==> src/rtl/change_dispenser_if.sv <==
// change_dispenser_if: request/sensor/motor signal bundle for the change dispenser.
//   master : vending-side driver and hopper hardware model (drives vend, change, sensor, empties, fault_clr)
//   slave  : change_dispenser (drives hop5, hop10, busy, req_full, dropped, fault)
// With CHANGE_DISPENSER_TOTAL_EN defined, paid_total [15:0] is also carried (slave output).
interface change_dispenser_if;
  logic       vend;
  logic [1:0] change;
  logic       coin_sensed;
  logic       empty5;
  logic       empty10;
  logic       fault_clr;
  logic       hop5;
  logic       hop10;
  logic       busy;
  logic       req_full;
  logic       dropped;
  logic       fault;
`ifdef CHANGE_DISPENSER_TOTAL_EN
  logic [15:0] paid_total;

  modport master (
    output vend, change, coin_sensed, empty5, empty10, fault_clr,
    input  hop5, hop10, busy, req_full, dropped, fault, paid_total
  );
  modport slave (
    input  vend, change, coin_sensed, empty5, empty10, fault_clr,
    output hop5, hop10, busy, req_full, dropped, fault, paid_total
  );
`else
  modport master (
    output vend, change, coin_sensed, empty5, empty10, fault_clr,
    input  hop5, hop10, busy, req_full, dropped, fault
  );
  modport slave (
    input  vend, change, coin_sensed, empty5, empty10, fault_clr,
    output hop5, hop10, busy, req_full, dropped, fault
  );
`endif
endinterface

==> src/rtl/change_dispenser.sv <==
// change_dispenser: queues change requests from the vending FSM and pays them out as timed
// motor pulses on a 5-unit and a 10-unit coin hopper, confirming each coin with a drop sensor.
//   clk  : system clock, rising edge
//   rst  : asynchronous active-low reset
//   bus  : change_dispenser_if.slave
//          in : vend, change[1:0] (01=5, 10=10), coin_sensed, empty5, empty10, fault_clr
//          out: hop5, hop10, busy, req_full, dropped, fault
// Optional: define CHANGE_DISPENSER_TOTAL_EN to add bus.paid_total [15:0], a wrapping count of
// confirmed coins in 5-unit steps.
module change_dispenser #(
  parameter int unsigned FIFO_DEPTH     = 4,
  parameter int unsigned PULSE_CYCLES   = 3,
  parameter int unsigned GAP_CYCLES     = 2,
  parameter int unsigned TIMEOUT_CYCLES = 16
) (
  input  logic                clk,
  input  logic                rst,
  change_dispenser_if.slave   bus
);

  localparam int unsigned AW = $clog2(FIFO_DEPTH);
  localparam int unsigned CW = AW + 1;
  localparam int unsigned PW = (PULSE_CYCLES > 1) ? $clog2(PULSE_CYCLES) : 1;
  localparam int unsigned GW = (GAP_CYCLES > 1) ? $clog2(GAP_CYCLES) : 1;
  localparam int unsigned TW = (TIMEOUT_CYCLES > 1) ? $clog2(TIMEOUT_CYCLES) : 1;

  typedef enum logic [2:0] {StIdle, StLoad, StPulse, StWait, StGap, StFault} state_e;

  state_e                state_q, state_d;
  // One bit per entry: 1 = 10-unit request, 0 = 5-unit request.
  logic [FIFO_DEPTH-1:0] mem_q, mem_d;
  logic [AW-1:0]         wr_ptr_q, wr_ptr_d, rd_ptr_q, rd_ptr_d;
  logic [CW-1:0]         cnt_q, cnt_d;
  logic [PW-1:0]         pcnt_q, pcnt_d;
  logic [GW-1:0]         gcnt_q, gcnt_d;
  logic [TW-1:0]         tcnt_q, tcnt_d;
  logic                  hop5_q, hop5_d, hop10_q, hop10_d;
  logic                  conf_q, conf_d;      // coin seen during the current pulse
  logic                  second_q, second_d;  // a second 5-coin is still owed (10 fallback)
  logic                  dropped_q, dropped_d;
  logic                  fault_q, fault_d;
`ifdef CHANGE_DISPENSER_TOTAL_EN
  logic                  is10_q, is10_d;
  logic [15:0]           total_q, total_d;
`endif

  logic push_req, pop, full, push_ok, head;

  always_comb begin
    push_req = bus.vend && ((bus.change == 2'b01) || (bus.change == 2'b10));
    pop      = (state_q == StLoad);
    full     = (cnt_q == CW'(FIFO_DEPTH));
    // A pop in the same cycle frees a slot, so a push into a full FIFO is still taken.
    push_ok  = push_req && (!full || pop);
    head     = mem_q[rd_ptr_q];

    mem_d     = mem_q;
    wr_ptr_d  = wr_ptr_q;
    rd_ptr_d  = rd_ptr_q;
    cnt_d     = cnt_q;
    state_d   = state_q;
    pcnt_d    = pcnt_q;
    gcnt_d    = gcnt_q;
    tcnt_d    = tcnt_q;
    hop5_d    = hop5_q;
    hop10_d   = hop10_q;
    conf_d    = conf_q;
    second_d  = second_q;
    fault_d   = fault_q;
    dropped_d = push_req && full && !pop;
`ifdef CHANGE_DISPENSER_TOTAL_EN
    is10_d    = is10_q;
    total_d   = total_q;
`endif

    if (push_ok) begin
      mem_d[wr_ptr_q] = (bus.change == 2'b10);
      wr_ptr_d        = wr_ptr_q + AW'(1);
    end
    if (pop) begin
      rd_ptr_d = rd_ptr_q + AW'(1);
    end
    if (push_ok && !pop) begin
      cnt_d = cnt_q + CW'(1);
    end else if (!push_ok && pop) begin
      cnt_d = cnt_q - CW'(1);
    end

    unique case (state_q)
      StIdle: begin
        if (cnt_q != '0) state_d = StLoad;
      end
      StLoad: begin
        pcnt_d   = '0;
        conf_d   = 1'b0;
        second_d = 1'b0;
        state_d  = StPulse;
        if (head && !bus.empty10) begin
          hop10_d = 1'b1;
`ifdef CHANGE_DISPENSER_TOTAL_EN
          is10_d  = 1'b1;
`endif
        end else if (!bus.empty5) begin
          hop5_d   = 1'b1;
          second_d = head;
`ifdef CHANGE_DISPENSER_TOTAL_EN
          is10_d   = 1'b0;
`endif
        end else begin
          fault_d = 1'b1;
          state_d = StFault;
        end
      end
      StPulse: begin
        if (bus.coin_sensed) conf_d = 1'b1;
        if (pcnt_q == PW'(PULSE_CYCLES - 1)) begin
          hop5_d  = 1'b0;
          hop10_d = 1'b0;
          tcnt_d  = '0;
          state_d = StWait;
        end else begin
          pcnt_d = pcnt_q + PW'(1);
        end
      end
      StWait: begin
        if (conf_q || bus.coin_sensed) begin
          gcnt_d  = '0;
          state_d = StGap;
`ifdef CHANGE_DISPENSER_TOTAL_EN
          total_d = total_q + (is10_q ? 16'd2 : 16'd1);
`endif
        end else if (tcnt_q == TW'(TIMEOUT_CYCLES - 1)) begin
          fault_d = 1'b1;
          state_d = StFault;
        end else begin
          tcnt_d = tcnt_q + TW'(1);
        end
      end
      StGap: begin
        if (gcnt_q == GW'(GAP_CYCLES - 1)) begin
          if (!second_q) begin
            state_d = StIdle;
          end else if (bus.empty5) begin
            fault_d = 1'b1;
            state_d = StFault;
          end else begin
            hop5_d   = 1'b1;
            second_d = 1'b0;
            pcnt_d   = '0;
            conf_d   = 1'b0;
            state_d  = StPulse;
          end
        end else begin
          gcnt_d = gcnt_q + GW'(1);
        end
      end
      StFault: begin
        if (bus.fault_clr) begin
          fault_d = 1'b0;
          state_d = StIdle;
        end
      end
      default: state_d = StIdle;
    endcase
  end

  always_ff @(posedge clk or negedge rst) begin
    if (!rst) begin
      state_q   <= StIdle;
      mem_q     <= '0;
      wr_ptr_q  <= '0;
      rd_ptr_q  <= '0;
      cnt_q     <= '0;
      pcnt_q    <= '0;
      gcnt_q    <= '0;
      tcnt_q    <= '0;
      hop5_q    <= 1'b0;
      hop10_q   <= 1'b0;
      conf_q    <= 1'b0;
      second_q  <= 1'b0;
      dropped_q <= 1'b0;
      fault_q   <= 1'b0;
`ifdef CHANGE_DISPENSER_TOTAL_EN
      is10_q    <= 1'b0;
      total_q   <= '0;
`endif
    end else begin
      state_q   <= state_d;
      mem_q     <= mem_d;
      wr_ptr_q  <= wr_ptr_d;
      rd_ptr_q  <= rd_ptr_d;
      cnt_q     <= cnt_d;
      pcnt_q    <= pcnt_d;
      gcnt_q    <= gcnt_d;
      tcnt_q    <= tcnt_d;
      hop5_q    <= hop5_d;
      hop10_q   <= hop10_d;
      conf_q    <= conf_d;
      second_q  <= second_d;
      dropped_q <= dropped_d;
      fault_q   <= fault_d;
`ifdef CHANGE_DISPENSER_TOTAL_EN
      is10_q    <= is10_d;
      total_q   <= total_d;
`endif
    end
  end

  assign bus.hop5     = hop5_q;
  assign bus.hop10    = hop10_q;
  assign bus.busy     = (state_q != StIdle) || (cnt_q != '0);
  assign bus.req_full = full;
  assign bus.dropped  = dropped_q;
  assign bus.fault    = fault_q;
`ifdef CHANGE_DISPENSER_TOTAL_EN
  assign bus.paid_total = total_q;
`endif

endmodule

==> src/flat_wrapper.sv <==
// flat-port wrapper written by rule: the top's interface ports become plain ports
module change_dispenser_flat 
#(
  parameter int unsigned FIFO_DEPTH     = 4,
  parameter int unsigned PULSE_CYCLES   = 3,
  parameter int unsigned GAP_CYCLES     = 2,
  parameter int unsigned TIMEOUT_CYCLES = 16
)
  (clk, rst, bus_vend, bus_change, bus_coin_sensed, bus_empty5, bus_empty10, bus_fault_clr, bus_hop5, bus_hop10, bus_busy, bus_req_full, bus_dropped, bus_fault);
  change_dispenser_if bus_i ();
  input  logic clk;
  input  logic rst;
  input wire logic [$bits(bus_i.vend)-1:0] bus_vend;
  input wire logic [$bits(bus_i.change)-1:0] bus_change;
  input wire logic [$bits(bus_i.coin_sensed)-1:0] bus_coin_sensed;
  input wire logic [$bits(bus_i.empty5)-1:0] bus_empty5;
  input wire logic [$bits(bus_i.empty10)-1:0] bus_empty10;
  input wire logic [$bits(bus_i.fault_clr)-1:0] bus_fault_clr;
  output wire logic [$bits(bus_i.hop5)-1:0] bus_hop5;
  output wire logic [$bits(bus_i.hop10)-1:0] bus_hop10;
  output wire logic [$bits(bus_i.busy)-1:0] bus_busy;
  output wire logic [$bits(bus_i.req_full)-1:0] bus_req_full;
  output wire logic [$bits(bus_i.dropped)-1:0] bus_dropped;
  output wire logic [$bits(bus_i.fault)-1:0] bus_fault;
  assign bus_i.vend = bus_vend;
  assign bus_i.change = bus_change;
  assign bus_i.coin_sensed = bus_coin_sensed;
  assign bus_i.empty5 = bus_empty5;
  assign bus_i.empty10 = bus_empty10;
  assign bus_i.fault_clr = bus_fault_clr;
  assign bus_hop5 = bus_i.hop5;
  assign bus_hop10 = bus_i.hop10;
  assign bus_busy = bus_i.busy;
  assign bus_req_full = bus_i.req_full;
  assign bus_dropped = bus_i.dropped;
  assign bus_fault = bus_i.fault;
  change_dispenser #(.FIFO_DEPTH(FIFO_DEPTH), .PULSE_CYCLES(PULSE_CYCLES), .GAP_CYCLES(GAP_CYCLES), .TIMEOUT_CYCLES(TIMEOUT_CYCLES)) u_core (.clk(clk), .rst(rst), .bus(bus_i));
endmodule
==> config.mk <==
export PLATFORM = ihp-sg13g2
export DESIGN_NAME = change_dispenser_flat
export DESIGN_NICKNAME = d
export VERILOG_FILES = /design/src/rtl/change_dispenser_if.sv /design/src/rtl/change_dispenser.sv /design/src/flat_wrapper.sv
export SDC_FILE = /design/constraint.sdc
export NUM_CORES = 1
export LEC_CHECK = 0
export BUFFER_PORTS_ARGS = -buffer_cell sg13g2_buf_2
export CAP_MARGIN = 0
export CORE_AREA = 20 20 94 97
export CTS_CLUSTER_DIAMETER = 60
export DETAILED_ROUTE_END_ITERATION = 6
export DIE_AREA = 0 0 114 117
export GPL_ROUTABILITY_DRIVEN = 0
export PLACE_DENSITY = 0.78
export SLEW_MARGIN = 0
export SYNTH_ARGS = -nofsm -noshare
export SYNTH_HDL_FRONTEND = slang
export SYNTH_SLANG_ARGS = --single-unit
==> constraint.sdc <==
create_clock -name clk -period 1.1 [get_ports clk]
set_input_delay 0.275 -clock clk [delete_from_list [all_inputs] [get_ports clk]]
set_output_delay 0.275 -clock clk [all_outputs]
set_load 0.02 [all_outputs]
==> results of run 1 <==
## state kept, by name, indices dropped and copies added, names as in the netlist
register / flops
u_core.tcnt_q: 4
u_core.second_q: 1
u_core.bus.dropped: 1
u_core.bus.hop5: 1
u_core.mem_q: 4
u_core.pcnt_q: 2
u_core.gcnt_q: 1
u_core.bus.fault: 1
u_core.cnt_q: 3
u_core.bus.hop10: 1
u_core.state_q: 3
u_core.rd_ptr_q: 2
u_core.conf_q: 1
u_core.wr_ptr_q: 2
## critical path: stages, from the launching register on
cell and delay (ns):
dfrbpq_2 0.20, or2_1 0.14, nor3_2 0.11, buf_1 0.09, nand2_2 0.05, buf_2 0.10
## routing by layer
| layer | track usage | vias to the layer above | routed length, um |
|---|---|---|---|
| Metal1 | - | 745 | - |
| Metal2 | 0.1402 | 701 | 2866 |
| Metal3 | 0.08657 | 76 | 2264 |
| Metal4 | 0.002102 | 0 | 427 |
| Metal5 | 0 | - | 0 |
## layout make-up
class / instances / area, um^2
Fill cell: 251 / 1845
Multi-Input combinational cell: 125 / 1388
Sequential cell: 27 / 1330
Timing Repair Buffer: 72 / 578.8
Clock buffer: 5 / 72.58
Inverter: 10 / 54.43
Clock inverter: 1 / 5.443
## kinds of logic after synthesis
kind of cell / share of synthesized area
multiplexers: 0.07916
XOR/XNOR: 0.03694
flip-flops: 0.4809
buffers and inverters: 0.04024
AO/OA/AOI/OAI: 0.1345
AND/OR/NAND/NOR: 0.2282
## Yosys cell counts
library cell	number	area, um^2
or3_1	1	12.70
nor4_1	2	21.77
a21oi_2	1	14.52
nand2_1	11	79.83
nand2b_2	2	29.03
a22oi_1	5	54.24
buf_2	1	9.072
nor2_1	11	79.83
nor2b_2	1	12.70
mux2_1	12	217.7
a21oi_1	9	81.65
nand3_1	6	54.43
nor3_1	6	54.43
a221oi_1	1	14.52
dfrbpq_1	27	1323
xnor2_1	5	72.58
inv_1	10	54.43
nand4_1	3	32.66
o21ai_1	17	154.2
or3_2	1	14.52
or2_1	4	36.29
nand3b_1	2	25.40
a21o_1	4	50.80
and2_1	4	36.29
or2_2	1	10.89
nand2b_1	9	81.65
buf_8	2	47.17
nor2b_1	5	45.36
xor2_1	2	29.03
## cell usage in the layout (no fill, tap or decap), types with 6 or more instances in the layout
master and count:
nand2b_1 8, nand3_1 6, buf_1 49, mux2_1 12
nand2_1 9, a21oi_1 8, buf_2 22, dfrbpq_1 23
o21ai_1 17, nor2_1 9, inv_1 11
## per-stage QoR
| stage | hold slack, ns | setup slack (ns) |
|---|---|---|
| floorplan | 0.2600 | 0.003193 |
| global placement | 0.2726 | 0.0004926 |
| detailed placement | 0.2729 | -0.06475 |
| CTS | 0.2478 | -0.04242 |
| global route | 0.2421 | -0.1353 |
| finish | 0.2577 | -0.06872 |
## path summary, 6_finish.rpt
kind                                    start          endpoint  cells after the start  slack [ns]
max                         u_core.state_q[0]          bus_busy                      5       -0.07
min                               bus_empty10   u_core.second_q                      3        0.26
max reg2reg                u_core.rd_ptr_q[1]  u_core.bus.fault                      6       -0.05
min reg2reg                     u_core.conf_q     u_core.conf_q                      2        0.28
max in group asynchronous                 rst  u_core.tcnt_q[0]                      2        0.48
min in group asynchronous                 rst  u_core.pcnt_q[1]                      1        0.33
## report_power, final
part	total (uW)	switching, uW	internal [uW]
Clock	371	200	171
Combinational	1770	886	883
Sequential	2100	205	1890
Total	4240	1290	2950
## timing repair
action	CTS	global route
pin swaps	5	12
setup buffers	13	9
resized for setup	10	9
setup endpoints to repair	14	19
==> key figures, run 1 <==
Routing
  • DRT antenna net count: 0
  • Vias after detailed routing: 1,522
  • DRC Markers: 0
  • Avg WL per Cell: 23.16 um
  • Detailed router's first-iteration violation count: 154
  • Pre-antenna DRT Iters: 4
  • Drt via density: 6.342
  • Final WL: 5558 um

Critical path
  • CP arrival: 0.89 ns
  • Crit path capture type: output pin
  • Worst Path Required: 0.82 ns
  • Crit path kind: flip-flop to output pin
  • Crit path max fanout: 4
  • Type of origin of the critical path: flip-flop

GRT
  • Initial antenna violation count: 0
  • Vias in the first global route: 1,386
  • First-pass GRT wire length: 8222 um
  • Congestion Overflow GR: 0
  • Total GRT Usage: 0.05581
  • Largest net degree at the start of global routing: 9

Die
  • Die Ht: 117 um
  • Die width: 114 um
  • Initial core utilization: 0.5215
  • Row count: 19
  • Well Taps: 0
  • Core box area: 0.005274 mm^2
  • Die area: 0.01334 mm^2
  • IO Count: 15

Finish
  • Ant diodes: 0
  • Area delta synth->final: 24.67%
  • Share of cells above drive strength 1: 0.2083
  • Fin cells: 240
  • Nets@finish: 250
  • Final core occ: 0.6502
  • Design area: 0.003429 mm^2

Synth
  • Post-synthesis register bit count: 27
  • Synth warn: 1
  • Seq/Total Area, Yosys: 0.4809
  • Syn Nets: 174
  • Cells after Synth: 165
  • Distinct cells, synth: 29
  • Syn Std Cell Area: 0.002751 mm^2
  • Mean area per synthesized cell: 16.67 um^2

STA
  • Clock Skews: 0.005368 ns
  • Worst slew pin tran: 0.2512 ns
  • PnR worst setup slack: -0.06872 ns
  • Max Freq: 855.6 MHz
  • Endpoints failing hold: 0
  • Final setup vio count: 11
  • Slew HR: 0.8998
  • Min Tclk post-route: 1.169 ns
  • Tcrit/Tclk final: 1.062
  • Final Slew Violations: 0
  • RSZ-0062 raised after global routing: true
  • Max-fanout violation count: 0
  • Setup TNS: -0.3267 ns

Status
  • Violated checks: negative setup slack
  • Status: finished with violations

Power and ir drop
  • Peak VDD IR: 10,110 uV
  • Total power: 4238 uW
  • Leak Pwr: 0.1384 uW
  • P per Cell Area: 1236 mW/mm^2

Clock network
  • Clk slew on worst S/H paths: 0.05 ns
  • TritonCTS clock tree: built
  • Hold_buf cts: 0
  • Clk sinks: 27
  • TritonCTS buffer count: 5
  • Root Driver: buf_4
  • Max H-tree Level: 2
  • Clock latency on the worst-skew pair: 0.20 ns
  • Longest Clk Path Bufs: 2

Place
  • Input/output buffers: 14
  • Placed insts: 212
  • DPL Wire Length: 3850 um
  • Post-DP Area: 0.003092 mm^2

Run
  • Max-Cap Viols: 0

Hold path
  • Worst Hold Class: input pin to flip-flop
No activity file was read; power rests on OpenSTA's default activity.
==> run 2: changes to the inputs <==
Settings changed: SKIP_CTS_REPAIR_TIMING set to 1.
==> run 2 against run 1 <==
Compared with the run above: wire length shrank 5.5%; largest cell class unchanged; non-clock buffer count fell by 7; power down 2.7%; sequential share of layout area rose by 0.85 points; die area stayed put; cell count fell by 2.9%; the flow still finishes with violations (negative setup slack); utilization down 1.3 points; count of clock-buffer cells in the layout stayed put; critical path depth is the same; highest routed layer unchanged.
==> key figures, run 2 (synthesis results as in run 1) <==
Status
  • Status: finished with violations (unchanged)
  • Violated checks: negative setup slack (unchanged)

Place
  • Post-DP Area: 0.003092 mm^2 (unchanged)
  • DPL Wire Length: 3850 um (unchanged)
  • Input/output buffers: 14 (unchanged)
  • Placed insts: 212 (unchanged)
  • Placement Setup Slack: -0.06475 ns (unchanged)

STA
  • Max-fanout violation count: 0 (unchanged)
  • PnR worst setup slack: -0.08106 ns (was -0.06872 ns)
  • Clock Skews: 0.005850 ns (was 0.005368 ns)
  • Endpoints failing hold: 0 (unchanged)
  • Worst slew pin tran: 0.2306 ns (was 0.2512 ns)
  • RSZ-0062 raised after global routing: true (unchanged)
  • Final setup vio count: 4 (was 11)
  • Final Slew Violations: 0 (unchanged)
  • Tcrit/Tclk final: 1.074 (was 1.062)
  • Slew HR: 0.9080 (was 0.8998)
  • Min Tclk post-route: 1.181 ns (was 1.169 ns)
  • Max Freq: 846.7 MHz (was 855.6 MHz)

Finish
  • Ant diodes: 0 (unchanged)
  • Final core occ: 0.6371 (was 0.6502)
  • Commonest non-fill, non-tap cell in the layout: buf_1 (unchanged)
  • Fin cells: 233 (was 240)
  • Area delta synth->final: 22.16% (was 24.67%)
  • Design area: 0.003360 mm^2 (was 0.003429 mm^2)
  • Nets@finish: 243 (was 250)
  • Biggest registers after layout: u_core.mem_q (4), u_core.tcnt_q (4) (unchanged)
  • Share of cells above drive strength 1: 0.2146 (was 0.2083)
  • Most frequent cells in the layout: buf_1 (44), dfrbpq_1 (22), buf_2 (21) (was buf_1 (49), dfrbpq_1 (23), buf_2 (22))
  • Filler Cells Inserted: 266 (was 251)

Clock network
  • Root Driver: buf_4 (unchanged)
  • Max H-tree Level: 2 (unchanged)
  • TritonCTS clock tree: built (unchanged)
  • Longest Clk Path Bufs: 2 (unchanged)
  • Clk sinks: 27 (unchanged)
  • TritonCTS buffer count: 5 (unchanged)
  • Clock latency on the worst-skew pair: 0.20 ns (about the same)
  • Clk slew on worst S/H paths: 0.05 ns (about the same)

Critical path
  • Slowest CP cell: dfrbpq_2 (unchanged)
  • Critical path's largest stage delay: 0.22 ns (was 0.20 ns)
  • CP arrival: 0.91 ns (was 0.89 ns)
  • CP Cell Sequence: or2_1 -> nor3_2 -> buf_1 -> nand2_2 -> buf_2 (unchanged)
  • Crit path max fanout: 7 (was 4)
  • R2R depth: 5 (was 6)
  • Type of origin of the critical path: flip-flop (unchanged)
  • Crit path capture type: output pin (unchanged)
  • Crit path kind: flip-flop to output pin (unchanged)
  • Worst Path Required: 0.82 ns (about the same)

Routing
  • Vias after detailed routing: 1,426 (was 1,522)
  • Final WL: 5251 um (was 5558 um)
  • Drt via density: 6.120 (was 6.342)
  • Avg WL per Cell: 22.54 um (was 23.16 um)
  • DRT antenna net count: 0 (unchanged)
  • DRC Markers: 0 (unchanged)
  • Pre-antenna DRT Iters: 4 (unchanged)
  • Detailed router's first-iteration violation count: 112 (was 154)

Die
  • Core box area: 0.005274 mm^2 (unchanged)
  • IO Count: 15 (unchanged)
  • Row count: 19 (unchanged)
  • Well Taps: 0 (unchanged)
  • Initial core utilization: 0.5215 (unchanged)
  • Die width: 114 um (unchanged)
  • Die Ht: 117 um (unchanged)
  • Die area: 0.01334 mm^2 (unchanged)

GRT
  • First-pass GRT wire length: 7956 um (was 8222 um)
  • Initial antenna violation count: 0 (unchanged)
  • Total GRT Usage: 0.05379 (was 0.05581)
  • Largest net degree at the start of global routing: 9 (unchanged)
  • Congestion Overflow GR: 0 (unchanged)
  • Vias in the first global route: 1,337 (was 1,386)

Run
  • Max-Cap Viols: 0 (unchanged)

Power and ir drop
  • Total power: 4122 uW (was 4238 uW)
  • Leak Pwr: 0.1395 uW (was 0.1384 uW)
  • Peak VDD IR: 9324 uV (was 10,110 uV)
  • P per Cell Area: 1227 mW/mm^2 (was 1236 mW/mm^2)

Hold path
  • Hold path depth: 3 (unchanged)
  • Worst Hold Class: input pin to flip-flop (unchanged)
run 2: stage by stage:
stage	hold slack (ns)	TNS (ns)
after CTS	0.2478	-0.6623
after floorplan	0.2600	0
after global placement	0.2726	0
after detailed placement	0.2729	-0.4646
after global routing	0.2421	-0.9542
final	0.2576	-0.1999
run 2: path summary, 6_finish.rpt:
kind	to	from	slack (ns)
worst max-delay path	bus_busy	u_core.state_q[0]	-0.08
worst max register to register	u_core.state_q[1]	u_core.state_q[1]	-0.06
worst min-delay path	u_core.second_q	bus_empty10	0.26
max in group asynchronous	u_core.tcnt_q[0]	rst	0.48
min in group asynchronous	u_core.pcnt_q[1]	rst	0.33
worst min register to register	u_core.conf_q	u_core.conf_q	0.28
run 2: power by group:
part	switching [uW]	total [uW]	internal (uW)
registers	222	2120	1900
logic	818	1630	815
clock network	199	370	171
run 2: per-layer routing:
metal   vias up  track usage  routed length, um
Metal2      636       0.1374               2868
Metal3       61      0.08324               2115
Metal1      729            -                  -
Metal5        -            0                  0
Metal4        0            0                267
run 2: layout make-up:
type	count	area (um^2)	area share
sequential	27	1332	0.3963
clock buffer	5	72.58	0.02160
multi-input combinational	125	1386	0.4125
clock inverter	1	5.443	0.001620
inverter	10	54.43	0.01620
timing repair buffer	65	509.8	0.1517
run 2: critical path: cells and delay by family, from the launching register on:
family | cells | cell delay (ns)
and+or+nand+nor | 3 | 0.29
buffers and inverters | 2 | 0.21
DFF | 1 | 0.22
==> run 3: changes to the inputs <==
Settings changed: RECOVER_POWER set to 100.
==> run 3 against run 2 <==
Compared with the run above: count of clock-buffer cells in the layout did not move; utilization shrank 0.28 points; cell count is the same; highest routed layer unchanged; critical endpoint unchanged; die area is the same; the flow still finishes with violations (negative setup slack); via count is the same; combinational power is essentially flat; clock skew about the same; sequential share of layout area grew 0.17 points; sequential cell count is the same; global-route usage is the same; clock power about the same.
==> key figures, run 3 (synthesis results as in run 1) <==
Status
  • Status: finished with violations (unchanged)
  • Violated checks: negative setup slack (unchanged)

Clock network
  • Root Driver: buf_4 (unchanged)
  • TritonCTS clock tree: built (unchanged)
  • Clock latency on the worst-skew pair: 0.20 ns (about the same)
  • Clk sinks: 27 (unchanged)
  • Max H-tree Level: 2 (unchanged)
  • Clk slew on worst S/H paths: 0.05 ns (about the same)
  • TritonCTS buffer count: 5 (unchanged)
  • Longest Clk Path Bufs: 2 (unchanged)

Hold path
  • Worst Hold Class: input pin to flip-flop (unchanged)

Power and ir drop
  • Leak Pwr: 0.1399 uW (was 0.1395 uW)
  • Peak VDD IR: 9313 uV (was 9324 uV)
  • P per Cell Area: 1227 mW/mm^2 (about the same)

Critical path
  • Reg-to-Reg Start: u_core.state_q[1] (unchanged)
  • R2r setup slk: -0.06 ns (about the same)
  • Critical path origin: u_core.state_q[0] (unchanged)
  • Type of origin of the critical path: flip-flop (unchanged)
  • Crit path max fanout: 7 (unchanged)
  • Worst Path Required: 0.82 ns (about the same)
  • Reg2Reg Capture Point: u_core.state_q[1] (unchanged)
  • CP arrival: 0.91 ns (about the same)
  • Crit path kind: flip-flop to output pin (unchanged)
  • Critical path endpoint: bus_busy (unchanged)
  • Crit path capture type: output pin (unchanged)
  • R2R depth: 5 (unchanged)

Place
  • Input/output buffers: 14 (unchanged)
  • Placed insts: 212 (unchanged)
  • DPL Wire Length: 3850 um (unchanged)
  • Post-DP Area: 0.003092 mm^2 (unchanged)
  • Placement Setup Slack: -0.06475 ns (unchanged)

Die
  • Initial core utilization: 0.5215 (unchanged)
  • Die width: 114 um (unchanged)
  • Row count: 19 (unchanged)
  • Well Taps: 0 (unchanged)
  • Die Ht: 117 um (unchanged)
  • Die area: 0.01334 mm^2 (unchanged)
  • Core box area: 0.005274 mm^2 (unchanged)
  • IO Count: 15 (unchanged)

GRT
  • Initial antenna violation count: 0 (unchanged)
  • First-pass GRT wire length: 7956 um (unchanged)
  • Vias in the first global route: 1,337 (unchanged)
  • Largest net degree at the start of global routing: 9 (unchanged)
  • Total GRT Usage: 0.05379 (unchanged)
  • Congestion Overflow GR: 0 (unchanged)

STA
  • Endpoints failing hold: 0 (unchanged)
  • Max-fanout violation count: 0 (unchanged)
  • PnR worst setup slack: -0.08080 ns (was -0.08106 ns)
  • RSZ-0062 raised after global routing: true (unchanged)
  • Worst slew pin tran: 0.2306 ns (unchanged)
  • Final Slew Violations: 0 (unchanged)
  • Worst hold slack: 0.2574 ns (was 0.2576 ns)
  • Slew HR: 0.9080 (unchanged)
  • Clock Skews: 0.005847 ns (was 0.005850 ns)
  • Setup TNS: -0.2412 ns (was -0.1999 ns)
  • Min Tclk post-route: 1.181 ns (about the same)
  • Final setup vio count: 5 (was 4)
  • Tcrit/Tclk final: 1.073 (was 1.074)
  • Max Freq: 846.9 MHz (was 846.7 MHz)

Routing
  • DRT antenna net count: 0 (unchanged)
  • Avg WL per Cell: 22.52 um (was 22.54 um)
  • Pre-antenna DRT Iters: 4 (unchanged)
  • Drt via density: 6.120 (unchanged)
  • DRC Markers: 0 (unchanged)
  • Vias after detailed routing: 1,426 (unchanged)
  • Detailed router's first-iteration violation count: 110 (was 112)
  • Final WL: 5247 um (was 5251 um)

Run
  • Max-Cap Viols: 0 (unchanged)

Finish
  • Most frequent cells in the layout: buf_1 (49), dfrbpq_1 (22), o21ai_1 (17) (was buf_1 (44), dfrbpq_1 (22), buf_2 (21))
  • Nets@finish: 243 (unchanged)
  • Biggest registers after layout: u_core.mem_q (4), u_core.tcnt_q (4) (unchanged)
  • Design area: 0.003346 mm^2 (was 0.003360 mm^2)
  • Area delta synth->final: 21.64% (was 22.16%)
  • Commonest non-fill, non-tap cell in the layout: buf_1 (unchanged)
  • Ant diodes: 0 (unchanged)
  • Fin cells: 233 (unchanged)
  • Share of cells above drive strength 1: 0.1888 (was 0.2146)
## run 3: critical path, cell delays in order, from the launching register on
cell,delay (ns)
dfrbpq_2,0.22
or2_1,0.14
nor3_2,0.09
buf_1,0.10
nand2_2,0.06
buf_2,0.11
## run 3: where the power goes
part	internal [uW]	switching (uW)	total (uW)
clock	171	199	370
sequential	1900	221	2120
combinational	800	817	1620
total	2870	1240	4110
## run 3: area by class of cell
type | count | area, um^2
flip-flops and latches | 27 | 1332
fillers | 268 | 1929
clock buffers | 5 | 72.58
multi-input cells | 125 | 1381
repair buffers | 65 | 500.8
inverters | 10 | 54.43
clock inverters | 1 | 5.443
## run 3: worst min path at each step
stage / startpoint / end / slack, ns / cells after the start
after global routing: bus_empty10 / u_core.second_q / 0.24 / 3
after floorplan: u_core.conf_q / u_core.conf_q / 0.26 / 2
after detailed placement: u_core.conf_q / u_core.conf_q / 0.27 / 2
after global placement: u_core.conf_q / u_core.conf_q / 0.27 / 2
after CTS: bus_empty10 / u_core.second_q / 0.25 / 3
final: bus_empty10 / u_core.second_q / 0.26 / 3
## run 3: routing by layer
metal   global-route usage  up-vias  wire length [um]
Metal5                   0        -                 0
Metal4                   0        0               277
Metal3             0.08324       63              2117
Metal2              0.1374      634              2853
Metal1                   -      729                 -
## run 3: metrics by stage
stage,utilization,total power (uW)
2_1_floorplan,-,3113
3_3_place_gp,0.5862,3461
3_5_place_dp,0.5862,3544
4_1_cts,0.6010,3916
5_1_grt,0.6343,4329
6_report,0.6343,4106
